`config.mk`:
```
export PLATFORM = ihp-sg13g2
export DESIGN_NAME = activation_rr_scheduler
export DESIGN_NICKNAME = d
export VERILOG_FILES = /design/src/rtl/activation_rr_scheduler.sv
export SDC_FILE = /design/constraint.sdc
export NUM_CORES = 1
export LEC_CHECK = 0
export ABC_CLOCK_PERIOD_IN_PS = 1300
export BUFFER_PORTS_ARGS = -buffer_cell sg13g2_buf_2
export CAP_MARGIN = 20
export CORE_ASPECT_RATIO = 0.5
export CORE_MARGIN = 20
export CORE_UTILIZATION = 48
export DETAILED_ROUTE_END_ITERATION = 12
export GPL_ROUTABILITY_DRIVEN = 1
export MAX_ROUTING_LAYER = Metal4
export PLACE_DENSITY_LB_ADDON = 0.3
export REMOVE_ABC_BUFFERS = 1
export SYNTH_ARGS = -nofsm -noshare
export SYNTH_HDL_FRONTEND = slang
export SYNTH_SLANG_ARGS = --single-unit
export TNS_END_PERCENT = 5
```
`constraint.sdc`:
```
create_clock -name clk -period 1.3 [get_ports clk]
set_input_delay 0.065 -clock clk [delete_from_list [all_inputs] [get_ports clk]]
set_output_delay 0.065 -clock clk [all_outputs]
set_load 0.02 [all_outputs]
```
`src/rtl/activation_rr_scheduler.sv`:
```
// Round-robin front end for one shared fixed-point activation unit.
// It has a two-stage issue/result pipeline, and results are tagged with the requester id.
module activation_rr_scheduler #(
  parameter int DATA_WIDTH = 32,
  parameter int INTEGER    = 10,
  parameter int FRACTION   = 22,
  parameter int NUM_REQ    = 4,
  localparam int ID_W      = $clog2(NUM_REQ)
) (
  input  logic                          clk,
  input  logic                          rst_n,
  input  logic [NUM_REQ-1:0]            req_valid,
  output logic [NUM_REQ-1:0]            req_ready,
  input  logic [NUM_REQ*DATA_WIDTH-1:0] req_data,
  input  logic [NUM_REQ-1:0]            req_bypass,
  output logic [DATA_WIDTH-1:0]         act_in,
  output logic                          act_enable,
  input  logic [DATA_WIDTH-1:0]         act_out,
  output logic                          rsp_valid,
  input  logic                          rsp_ready,
  output logic [DATA_WIDTH-1:0]         rsp_data,
  output logic [ID_W-1:0]               rsp_id,
  output logic                          busy
);

  if (INTEGER + FRACTION != DATA_WIDTH || NUM_REQ < 2) begin : g_param_check
    $error("activation_rr_scheduler: Q format must fill DATA_WIDTH and NUM_REQ must be >= 2");
  end

  logic [ID_W-1:0]       last_grant;
  logic [ID_W-1:0]       id_a;
  logic [ID_W-1:0]       winner;
  logic [ID_W-1:0]       cand;
  logic                  found;
  logic                  valid_a;
  logic                  a_ready;
  logic                  b_ready;
  logic                  accept;
  logic [NUM_REQ-1:0]    grant;
  logic [DATA_WIDTH-1:0] win_data;

  // The search starts just after the last accepted requester. This rotation gives the fairness bound.
  always_comb begin
    winner = '0;
    cand   = '0;
    found  = 1'b0;
    for (int k = 1; k <= NUM_REQ; k++) begin
      cand = ID_W'((int'(last_grant) + k) % NUM_REQ);
      if (!found && req_valid[cand]) begin
        found  = 1'b1;
        winner = cand;
      end
    end
  end

  always_comb begin
    grant = '0;
    if (found) grant[winner] = 1'b1;
  end

  assign b_ready   = !rsp_valid || rsp_ready;
  assign a_ready   = !valid_a || b_ready;
  assign accept    = found && a_ready;
  assign req_ready = rst_n ? (grant & {NUM_REQ{a_ready}}) : '0;
  assign busy      = valid_a | rsp_valid;
  assign win_data  = req_data[int'(winner)*DATA_WIDTH +: DATA_WIDTH];

  // Stage A drives the shared unit. Stage B captures the unit's combinational result one cycle later.
  always_ff @(posedge clk or negedge rst_n) begin
    if (!rst_n) begin
      valid_a    <= 1'b0;
      act_in     <= '0;
      act_enable <= 1'b0;
      id_a       <= '0;
      last_grant <= ID_W'(NUM_REQ - 1);
      rsp_valid  <= 1'b0;
      rsp_data   <= '0;
      rsp_id     <= '0;
    end else begin
      if (accept) begin
        valid_a    <= 1'b1;
        act_in     <= win_data;
        act_enable <= !req_bypass[winner];
        id_a       <= winner;
        last_grant <= winner;
      end else if (b_ready) begin
        valid_a <= 1'b0;
      end

      if (valid_a && b_ready) begin
        rsp_valid <= 1'b1;
        rsp_data  <= act_out;
        rsp_id    <= id_a;
      end else if (rsp_ready && !valid_a) begin
        rsp_valid <= 1'b0;
      end
    end
  end

endmodule

```
# == Yosys cells after proc, flatten, opt, wreduce, memory -nomap -nowiden ==
# Index checks and enable logic that the tools add are counted.
# word_totals
inputBits,171
out_inout_bits,73
reg_bits,73
# classes
shifts,1
n_mux,26
n_reduce_logical,17
n_lt_le_gt_ge,6
add_sub_neg,4
bitwise,2
# op_table
cell,n
$shiftx A128 B8 Y32,1
$lt A2 B3 Y1 const B,5
$mux W1,14
$bmux W1 S2,5
$mux W2,4
$mux W4,2
$logic_and A1 B1 Y1,7
$logic_not A1 Y1,6
$add A2 B1 Y2 const B,2
$add A2 B2 Y2 const B,2
$and A4 B4 Y4,1
$reduce_bool A2 Y1,2
$demux W1 S2,1
$ge A2 B1 Y1 const B,1
$logic_or A1 B1 Y1,2
$or A1 B1 Y1,1

# == Longest topological paths before layout ==
# Gate-level depths: netlist of the first run.
# depth
ltp_word,20
depth_mapped,9
depth_no_buf,5

# == Worst setup path before layout of the first run ==
# No wires, ideal clock.
# synth_timing
path_type,register -> register
start,reg last_grant[0]
end,reg act_enable
stages_incl_launch_ff,8
t_arrival_ns,1.038
setup_slack_ns,0.145
cell_sequence,dfrbpq_1 -> buf_8 -> a21oi_2 -> a221oi_1 -> buf_8 -> mux2_1 -> a221oi_1 -> a21o_1
# synth_between
elab_chain_cells,16
word_cells_on_any_way,30
classes_between,4 x add/sub; 18 x mux; 8 x reduce/logical
# synth_lines
element,line_no,text
"start, declared",30,logic [ID_W-1:0] last_grant;
"start signal, assigned",75,last_grant <= ID_W'(NUM_REQ - 1);
"start signal, assigned",85,last_grant <= winner;
$add A2 B1 Y2,48,cand = ID_W'((int'(last_grant) + k) % NUM_REQ);
$bmux W1 S2,49,if (!found && req_valid[cand]) begin
$mux W1 (implied by the code),49,
$mux W1,49,
$logic_not A1 Y1,49,
$logic_and A1 B1 Y1,49,
$mux W1,49,
$logic_not A1 Y1,49,
$logic_and A1 B1 Y1,49,
$mux W1,49,
$logic_not A1 Y1,49,
$logic_and A1 B1 Y1,49,
$mux W2,49,
$bmux W1 S2,83,act_enable <= !req_bypass[winner];
$mux W1 (implied by the code),83,
$logic_not A1 Y1,83,
"end signal, assigned",83,
"end, declared",17,"output logic act_enable,"
# Several ways; a longest one is shown, not always the timed one. The select of a mux whose other input is x is not followed.
# A chain may end at the register's enable or synchronous reset.

# == Worst setup path after layout of the first run ==
# layout_timing
start,reg last_grant[0]
end,reg act_in[15]
# layout_between
elab_chain_cells,14
word_cells_on_any_way,28
classes_between,4 x add/sub; 1 x shift; 16 x mux; 7 x reduce/logical
# layout_lines
element,line_no,text
$add A2 B1 Y2,48,
$bmux W1 S2,49,
$mux W1 (implied by the code),49,
$mux W1,49,
$logic_not A1 Y1,49,
$logic_and A1 B1 Y1,49,
$mux W1,49,
$logic_not A1 Y1,49,
$logic_and A1 B1 Y1,49,
$mux W1,49,
$logic_not A1 Y1,49,
$logic_and A1 B1 Y1,49,
$mux W2 / $mux W1 (equally long branches),49,
$shiftx A128 B8 Y32 / $logic_and A1 B1 Y1 (equally long branches),"66, 63",
"end signal, assigned",82,act_in <= win_data;
"end, declared",16,"output logic [DATA_WIDTH-1:0] act_in,"
# Several ways; a longest one is shown, not always the timed one. The select of a mux whose other input is x is not followed.

==> flow_metrics.env, run 1 <==
export IMPL_worst_setup_path_start_kind="flip-flop"
export IMPL_max_vdd_ir_drop_mv=31.3
export IMPL_path_clk_slew_ns=0.03
export IMPL_wl_mm=24.0
export IMPL_yosysWarnings=1
export IMPL_hpwl_mm=18.0
export IMPL_worstPathArrival_ns=1.40
export IMPL_yosysMostFrequentCell="dfrbpq_1"
export IMPL_p_leak_nw=369
export IMPL_rows=23
export IMPL_design_area_mm2=0.0116
export IMPL_ctsHtreeMaxLevel=4
export IMPL_synthDominantCellAreaShare=0.459
export IMPL_avgSynthCellArea_um2=18.9
export IMPL_port_buffers=243
export IMPL_synth_seq_cells=73
export IMPL_dr_pass1_iters=5
export IMPL_slew_headroom=0.872
export IMPL_die_w_um=220
export IMPL_r2r_slack_ns=0.05
export IMPL_synth_xor_area_frac=0
export IMPL_via_per_inst=5.89
export IMPL_synthFlopType="dfrbpq_1"
export IMPL_gp_congestion=0.736
export IMPL_antenna_found_initial=0
export IMPL_num_fill_cells=650
export IMPL_violations="fanout limit"
export IMPL_synthTopCellsByArea="dfrbpq_1 46%, mux2_1 14%, a221oi_1 6.5%"
export IMPL_max_freq_mhz=800
export IMPL_core_area_mm2=0.0156
export IMPL_antenna_left=0
export IMPL_finalClockSkew_ns=0.00725
export IMPL_drv_fanout=1
export IMPL_final_setup_viol_count=0
export IMPL_cpPeakStageDelay_ns=0.21
export IMPL_fin_tns_setup_ns=0
export IMPL_clkLatencyLatePin_ns=0.29
export IMPL_cts_tree="done"
export IMPL_crit_required_ns=1.45
export IMPL_drt_metal2_wl_mm=13.5
export IMPL_drt_iter0_drc=257
export IMPL_status="complete, but fails checks"
export IMPL_dp_cells=689
export IMPL_min_delay_path_class="input port to flip-flop"
export IMPL_crit_type="flip-flop to flip-flop"
export IMPL_dieArea_mm2=0.0286
export IMPL_layout_cells_non_filler=761
export IMPL_finalCritPeriodShare=0.961
export IMPL_cp_end_kind="flip-flop"
export IMPL_grt_use_total=0.149
export IMPL_drc=0
export IMPL_die_h_um=130
export IMPL_dpl_cell_area_mm2=0.00999
export IMPL_metal3_length_mm=9.63
export IMPL_rsz0062_at_grt="yes"
export IMPL_pin_count=244
export IMPL_worst_pin_slew_ns=0.320
export IMPL_cts_sinks=73
export IMPL_slew_violations=0
export IMPL_clock_path_buffers=2
export IMPL_routedWlPerCell_um=31.5
export IMPL_min_period_ns=1.25
export IMPL_path_cells="a21oi_2 -> a221oi_1 -> buf_2 -> buf_4 -> buf_8 -> mux2_2 -> nand2_2 -> a22oi_1"
export IMPL_p_per_area_mw_per_mm2=727
export IMPL_nets=927
export IMPL_drv_cap=0
export IMPL_syn_inst=412
export IMPL_layout_setup_ws_ns=0.0502
export IMPL_start_util=0.499
export IMPL_netlist_area_mm2=0.00779
export IMPL_synth_top_area_cell="dfrbpq_1"
export IMPL_critical_path_slowest_cell="dfrbpq_1"
export IMPL_synth_compound_area_frac=0.167
export IMPL_via_count=4482
export IMPL_drive_above_1_share=0.422
export IMPL_numCtsBuffers=17
export IMPL_path_max_fanout=8
export IMPL_grt_max_degree=17
export IMPL_ys_types=28
export IMPL_ys_seq_area_frac=0.459
export IMPL_root_buffer="buf_8"
export IMPL_synthMuxAreaShare=0.161
export IMPL_grt_overflow_total=0
export IMPL_ys_top_cells_by_count="73 x dfrbpq_1, 59 x mux2_1, 37 x inv_1"
export IMPL_grt_pass1_wl_mm=34.7
export IMPL_synth_simple_gate_area_frac=0.103
export IMPL_area_delta_synth_final_pct=48.6
export IMPL_metal4_wirelength_um=810
export IMPL_hold_viol_final=0
export IMPL_antenna_cells=0
export IMPL_grt_pass1_vias=4664
export IMPL_critical_path_buf_inv_count=3
export IMPL_synth_comb_area_leader="compound AO/OA/AOI/OAI gates"
export IMPL_nWellTaps=0
export IMPL_cpLargestDelayFamily="buffers and inverters"
export IMPL_dp_slack_ns=-0.0391
[power by group]
part | internal [mW] | switching (mW)
sequential | 3.51 | 0.155
clock | 1.85 | 0.799
combinational | 1.03 | 1.06
total | 6.40 | 2.02
[final timing paths]
| kind | to | start | cells past startpoint |
|---|---|---|---|
| min in group asynchronous | valid_a$_DFFE_PN0P_ | rst_n | 2 |
| max | act_in[15]$_DFFE_PN0P_ | last_grant[0]$_DFFE_PN1P_ | 8 |
| min reg2reg | act_in[17]$_DFFE_PN0P_ | act_in[17]$_DFFE_PN0P_ | 2 |
| max reg2reg | act_in[15]$_DFFE_PN0P_ | last_grant[0]$_DFFE_PN1P_ | 8 |
| max in group asynchronous | rsp_data[18]$_DFFE_PN0P_ | rst_n | 4 |
| min | act_in[29]$_DFFE_PN0P_ | req_data[29] | 3 |
[worst reg2reg max path, stage by stage (launching register included)]
cell	delay (ns)
dfrbpq_1	0.21
a21oi_2	0.07
a221oi_1	0.16
buf_2	0.13
buf_4	0.13
buf_8	0.10
mux2_2	0.18
nand2_2	0.04
a22oi_1	0.07
[stage by stage]
step / util / total power, mW / hold WS (ns)
after floorplan: - / 4.75 / 0.162
after global placement: 0.640 / 5.56 / 0.257
after detailed placement: 0.640 / 5.60 / 0.259
after CTS: 0.735 / 8.36 / 0.00111
after global routing: 0.741 / 8.69 / 0.00781
final: 0.741 / 8.41 / 0.0126
[flip-flops by register name, summed over array words and instances, names as in the netlist]
name / cells
rsp_data: 32
act_enable: 1
valid_a: 1
act_in: 32
rsp_valid: 1
id_a: 2
rsp_id: 2
last_grant: 2
[cells by family after synthesis]
family                 Yosys count
AO/OA/AOI/OAI                  107
buffers and inverters           72
flip-flops                      73
multiplexers                    68
AND/OR/NAND/NOR                 92
[layout by cell type (no fill, tap or decap), types with 11 or more instances in the layout]
cell type	instances
buf_2	259
mux2_1	59
nand2_2	11
a22oi_1	33
buf_1	46
a221oi_1	35
a21o_1	18
dlygate4sd3_1	41
inv_1	44
o21ai_1	11
nand2_1	35
buf_16	16
dfrbpq_1	72
and2_1	20
[layer usage]
| layer | up-vias | share of wire | global-route usage |
|---|---|---|---|
| Metal2 | 2124 | 0.56 | 0.284 |
| Metal1 | 2229 | - | - |
| Metal3 | 129 | 0.40 | 0.157 |
| Metal4 | 0 | 0.034 | 0.00460 |
| Metal5 | - | 0 | - |
[cell type report]
| class | count | area, um^2 | share of cell area |
|---|---|---|---|
| inverter | 37 | 201 | 0.0174 |
| clock inverter | 7 | 38.1 | 0.00329 |
| clock buffer | 17 | 749 | 0.0648 |
| sequential | 73 | 3580 | 0.309 |
| multi-input combinational | 267 | 3370 | 0.292 |
| timing repair buffer | 360 | 3630 | 0.314 |
[what timing repair did]
item / 4_1_cts / 5_1_grt
hold endpoints to repair: 38 / 1
hold buffers: 40 / 1
setup endpoints to repair: 14 / 31
pin swaps: 2 / 4
resized for setup: 4 / 12
setup buffers: 2 / 5
(Power assumes the default switching activity.)
==> inputs of run 2 (changes only) <==
CORE_MARGIN = 24   (was 20)
==> flow_metrics.env, run 2 (same netlist as run 1, synthesis figures left out) <==
export IMPL_antenna_cells=0
export IMPL_pin_count=244
export IMPL_hpwl_mm=18.8
export IMPL_cp_end_kind="flip-flop"
export IMPL_min_period_ns=1.25
export IMPL_nWellTaps=0
export IMPL_reg_top3="act_in (32), rsp_data (32)"
export IMPL_via_count=4565
export IMPL_area_delta_synth_final_pct=50.0
export IMPL_die_h_um=138
export IMPL_path_max_fanout=8
export IMPL_worst_pin_slew_ns=0.316
export IMPL_whs_ns=0.00952
export IMPL_antenna_found_initial=0
export IMPL_r2r_slack_ns=0.05
export IMPL_cts_sinks=73
export IMPL_dieArea_mm2=0.0315
export IMPL_crit_start="last_grant[0]$_DFFE_PN1P_"
export IMPL_final_cell_mix="257 x buf_2, 71 x dfrbpq_1, 59 x mux2_1, 52 x buf_1, 45 x dlygate4sd3_1"
export IMPL_slew_headroom=0.874
export IMPL_drt_metal2_wl_mm=14.4
export IMPL_power_mw=8.42
export IMPL_grt_pass1_vias=4634
export IMPL_drt_iter0_drc=466
export IMPL_final_setup_viol_count=0
export IMPL_dr_pass1_iters=5
export IMPL_worstPathArrival_ns=1.40
export IMPL_r2r_end="act_in[30]$_DFFE_PN0P_"
export IMPL_start_util=0.498
export IMPL_finalCritPeriodShare=0.958
export IMPL_crit_required_ns=1.46
export IMPL_status="complete, but fails checks"
export IMPL_drv_fanout=1
export IMPL_nets=936
export IMPL_ctsHtreeMaxLevel=4
export IMPL_design_area_mm2=0.0117
export IMPL_die_w_um=228
export IMPL_metal3_length_mm=9.33
export IMPL_min_from="req_data[92]"
export IMPL_grt_pass1_wl_mm=35.8
export IMPL_hold_viol_final=0
export IMPL_metal4_wirelength_mm=1.22
export IMPL_grt_max_degree=17
export IMPL_grt_overflow_total=0
export IMPL_min_delay_path_class="input port to flip-flop"
export IMPL_core_area_mm2=0.0156
export IMPL_dpl_cell_area_mm2=0.0100
export IMPL_wl_mm=25.0
export IMPL_port_buffers=243
export IMPL_drc=0
export IMPL_finalClockSkew_ns=0.00410
export IMPL_max_vdd_ir_drop_mv=14.5
export IMPL_antenna_left=0
export IMPL_critPathCapture="act_in[30]$_DFFE_PN0P_"
export IMPL_rows=23
export IMPL_drive_above_1_share=0.416
export IMPL_gp_congestion=0.725
export IMPL_grt_use_total=0.140
export IMPL_rr_worst_depth=7
export IMPL_root_buffer="buf_8"
export IMPL_path_clk_slew_ns=0.03
export IMPL_slew_violations=0
export IMPL_crit_type="flip-flop to flip-flop"
export IMPL_clock_path_buffers=2
export IMPL_cts_tree="done"
export IMPL_fin_tns_setup_ns=0
export IMPL_numCtsBuffers=17
export IMPL_routedWlPerCell_um=32.4
export IMPL_violations="fanout limit"
export IMPL_p_leak_nw=366
export IMPL_rsz0062_at_grt="yes"
export IMPL_r2r_start="last_grant[0]$_DFFE_PN1P_"
export IMPL_final_util=0.746
export IMPL_drv_cap=0
export IMPL_clkLatencyLatePin_ns=0.29
export IMPL_final_common_cell="buf_2"
export IMPL_max_freq_mhz=803
export IMPL_worst_setup_path_start_kind="flip-flop"
export IMPL_via_per_inst=5.93
export IMPL_p_per_area_mw_per_mm2=721
-- run 2: cell count changes in the layout (fill, tap and decap cells not counted), sizes merged --
cell | before | now
buf | 336 | 341
dlygate4sd3 | 41 | 45
-- run 2: report_power, final --
part	switching, mW	total [mW]	internal [mW]
clock network	0.787	2.64	1.85
logic	1.06	2.11	1.05
registers	0.150	3.66	3.51
-- run 2: per-stage QoR --
step                      setup WS [ns]  std cells
final                            0.0549        770
after global placement         -0.00647        694
after global routing            -0.0187        770
after detailed placement        -0.0208        695
after CTS                      -0.00451        763
after floorplan                   -1.47        377
-- run 2: worst min-delay path by stage --
| stage | to | slack, ns | cells past startpoint |
|---|---|---|---|
| floorplan | act_enable$_DFFE_PN0P_ | 0.16 | 0 |
| global placement | rsp_data[6]$_DFFE_PN0P_ | 0.26 | 2 |
| detailed placement | rsp_data[5]$_DFFE_PN0P_ | 0.26 | 2 |
| CTS | act_enable$_DFFE_PN0P_ | 0.002 | 3 |
| global route | act_in[23]$_DFFE_PN0P_ | 0.004 | 3 |
| finish | act_in[28]$_DFFE_PN0P_ | 0.01 | 3 |
-- run 2: area by class of cell --
cell class	instances	area, um^2
fillers	661	3970
repair buffers	369	3740
multi-input cells	267	3370
inverters	37	201
clock inverters	7	38.1
flip-flops and latches	73	3580
clock buffers	17	749
-- run 2: worst max-delay path, cell delays in order, from the launching register on --
cell      delay [ns]
dfrbpq_2        0.20
a21oi_2         0.06
a221oi_1        0.23
buf_4           0.20
buf_4           0.13
mux2_2          0.18
nand2_2         0.04
a22oi_1         0.06
-- run 2: what timing repair did --
action                     4_1_cts  5_1_grt
pin swaps                        0        4
hold endpoints to repair        38        1
setup endpoints to repair        2       31
resized for setup                2       13
hold buffers                    44        1
setup buffers                    0        6
cloned                           0        0
-- run 2: layer usage --
| metal | GRT usage | vias up | share of wire |
|---|---|---|---|
| Metal5 | - | - | 0 |
| Metal4 | 0.00387 | 0 | 0.049 |
| Metal3 | 0.138 | 188 | 0.37 |
| Metal2 | 0.280 | 2124 | 0.58 |
| Metal1 | - | 2253 | - |
==> inputs of run 3 (changes only) <==
CELL_PAD_IN_SITES_DETAIL_PLACEMENT = 0   (was not set)
CELL_PAD_IN_SITES_GLOBAL_PLACEMENT = 1   (was not set)
CORE_UTILIZATION = 37   (was 48)
TNS_END_PERCENT = 100   (was 5)
==> flow_metrics.env, run 3 (same netlist as run 1, synthesis figures left out) <==
export IMPL_rsz0062_at_grt="no"
export IMPL_area_delta_synth_final_pct=52.1
export IMPL_port_buffers=243
export IMPL_p_leak_nw=623
export IMPL_numCtsBuffers=17
export IMPL_fin_tns_setup_ns=0
export IMPL_antenna_found_initial=0
export IMPL_die_w_um=253
export IMPL_whs_path_depth=3
export IMPL_r2r_slack_ns=0.1
export IMPL_path_clk_slew_ns=0.03
export IMPL_cp_end_kind="flip-flop"
export IMPL_drive_above_1_share=0.418
export IMPL_start_util=0.387
export IMPL_ff_latch_area_mm2=0.00358
export IMPL_drv_fanout=1
export IMPL_final_util=0.588
export IMPL_cts_sinks=73
export IMPL_final_cell_mix="261 x buf_2, 71 x dfrbpq_1, 59 x mux2_1, 51 x dlygate4sd3_1, 49 x buf_1"
export IMPL_status="complete, but fails checks"
export IMPL_max_freq_mhz=832
export IMPL_metal3_length_mm=8.67
export IMPL_min_period_ns=1.20
export IMPL_grt_use_total=0.113
export IMPL_layout_cells_non_filler=779
export IMPL_nets=945
export IMPL_root_buffer="buf_8"
export IMPL_crit_type="flip-flop to flip-flop"
export IMPL_final_setup_viol_count=0
export IMPL_metal4_wirelength_um=567
export IMPL_reg_top3="act_in (32), rsp_data (32)"
export IMPL_gp_congestion=0.721
export IMPL_grt_max_degree=17
export IMPL_cpPeakStageDelay_ns=0.20
export IMPL_hpwl_mm=19.6
export IMPL_multi_input_area_mm2=0.00337
export IMPL_rows=26
export IMPL_wl_mm=23.9
export IMPL_finalCritPeriodShare=0.925
export IMPL_via_per_inst=5.50
export IMPL_p_per_area_mw_per_mm2=709
export IMPL_clkLatencyLatePin_ns=0.29
export IMPL_grt_pass1_wl_mm=34.5
export IMPL_routedWlPerCell_um=30.7
export IMPL_final_common_cell="buf_2"
export IMPL_worst_setup_path_start_kind="flip-flop"
export IMPL_grt_overflow_total=0
export IMPL_r2r_end="act_in[17]$_DFFE_PN0P_"
export IMPL_drt_iter0_drc=264
export IMPL_dieArea_mm2=0.0381
export IMPL_grt_pass1_vias=4657
export IMPL_cts_tree="done"
export IMPL_via_count=4285
export IMPL_slew_headroom=0.850
export IMPL_min_delay_path_class="input port to flip-flop"
export IMPL_clock_path_buffers=2
export IMPL_drv_cap=0
export IMPL_path_cells="a21oi_2 -> buf_2 -> o21ai_1 -> a21oi_2 -> buf_1 -> buf_2 -> a221oi_1 -> a22oi_1"
export IMPL_drt_metal2_wl_mm=14.7
export IMPL_ctsHtreeMaxLevel=4
export IMPL_drc=0
export IMPL_dp_cells=695
export IMPL_min_from="req_data[93]"
export IMPL_critical_path_slowest_cell="dfrbpq_2"
export IMPL_nWellTaps=0
export IMPL_pin_count=244
export IMPL_hold_viol_final=0
export IMPL_path_max_fanout=8
export IMPL_max_vdd_ir_drop_mv=17.7
export IMPL_rr_worst_depth=8
export IMPL_antenna_left=0
export IMPL_antenna_cells=0
export IMPL_crit_required_ns=1.46
export IMPL_slew_violations=0
export IMPL_worst_pin_slew_ns=0.377
export IMPL_r2r_start="last_grant[0]$_DFFE_PN1P_"
export IMPL_finalClockSkew_ns=0.00676
export IMPL_core_area_mm2=0.0201
export IMPL_num_fill_cells=1079
export IMPL_die_h_um=151
export IMPL_violations="fanout limit"
export IMPL_dr_pass1_iters=4
export IMPL_min_to="act_in[29]$_DFFE_PN0P_"
export IMPL_worstPathArrival_ns=1.36
## run 3: worst max-delay path, delay by kind of cell (launching register included)
kind / cells / cell delay [ns]
AO/OA/AOI/OAI: 5 / 0.55
buffers and inverters: 3 / 0.33
flip-flops: 1 / 0.20
## run 3: cell type report
cell class	count	area share
multi-input combinational	267	0.284
timing repair buffer	378	0.330
sequential	73	0.302
clock inverter	7	0.00322
clock buffer	17	0.0632
inverter	37	0.0170
## run 3: per-layer routing
metal   part of all wire  track usage
Metal3              0.36        0.113
Metal4             0.024            0
Metal2              0.61        0.228
Metal5                 0            -
## run 3: where the power goes
| part | internal [mW] | switching (mW) |
|---|---|---|
| Sequential | 3.51 | 0.138 |
| Clock | 1.85 | 0.758 |
| Combinational | 1.09 | 1.05 |
| Total | 6.45 | 1.95 |
## run 3: stage by stage
step | cell area, um^2 | hold slack (ns) | total power, mW | setup slack, ns
floorplan | 7130 | 0.162 | 4.75 | -1.47
global placement | 10100 | 0.257 | 5.65 | 0.0430
detailed placement | 10100 | 0.258 | 5.68 | 0.0374
CTS | 11700 | 0.0000304 | 8.44 | -0.00389
global route | 11800 | 0.00862 | 8.79 | 0.00138
finish | 11800 | 0.0177 | 8.40 | 0.0980
## run 3: repair_timing
item	CTS	global route
endpoints found under the hold margin	45	1
cloned	0	0
pin swaps	3	5
setup endpoints to repair	2	26
gates resized for setup	3	12
hold buffers	50	1
setup buffers	2	7
## run 3: worst max-delay path by stage
stage	start	endpoint	slack (ns)	cells after the start
5_1_grt	rsp_valid$_DFFE_PN0P_	req_ready[2]	0.001	6
2_1_floorplan	last_grant[0]$_DFFE_PN1P_	act_enable$_DFFE_PN0P_	-1.47	5
6_report	last_grant[0]$_DFFE_PN1P_	act_in[17]$_DFFE_PN0P_	0.1	8
3_5_place_dp	req_valid[3]	act_in[21]$_DFFE_PN0P_	0.04	8
3_3_place_gp	req_valid[3]	act_in[7]$_DFFE_PN0P_	0.04	8
4_1_cts	last_grant[1]$_DFFE_PN1P_	req_ready[3]	-0.004	6
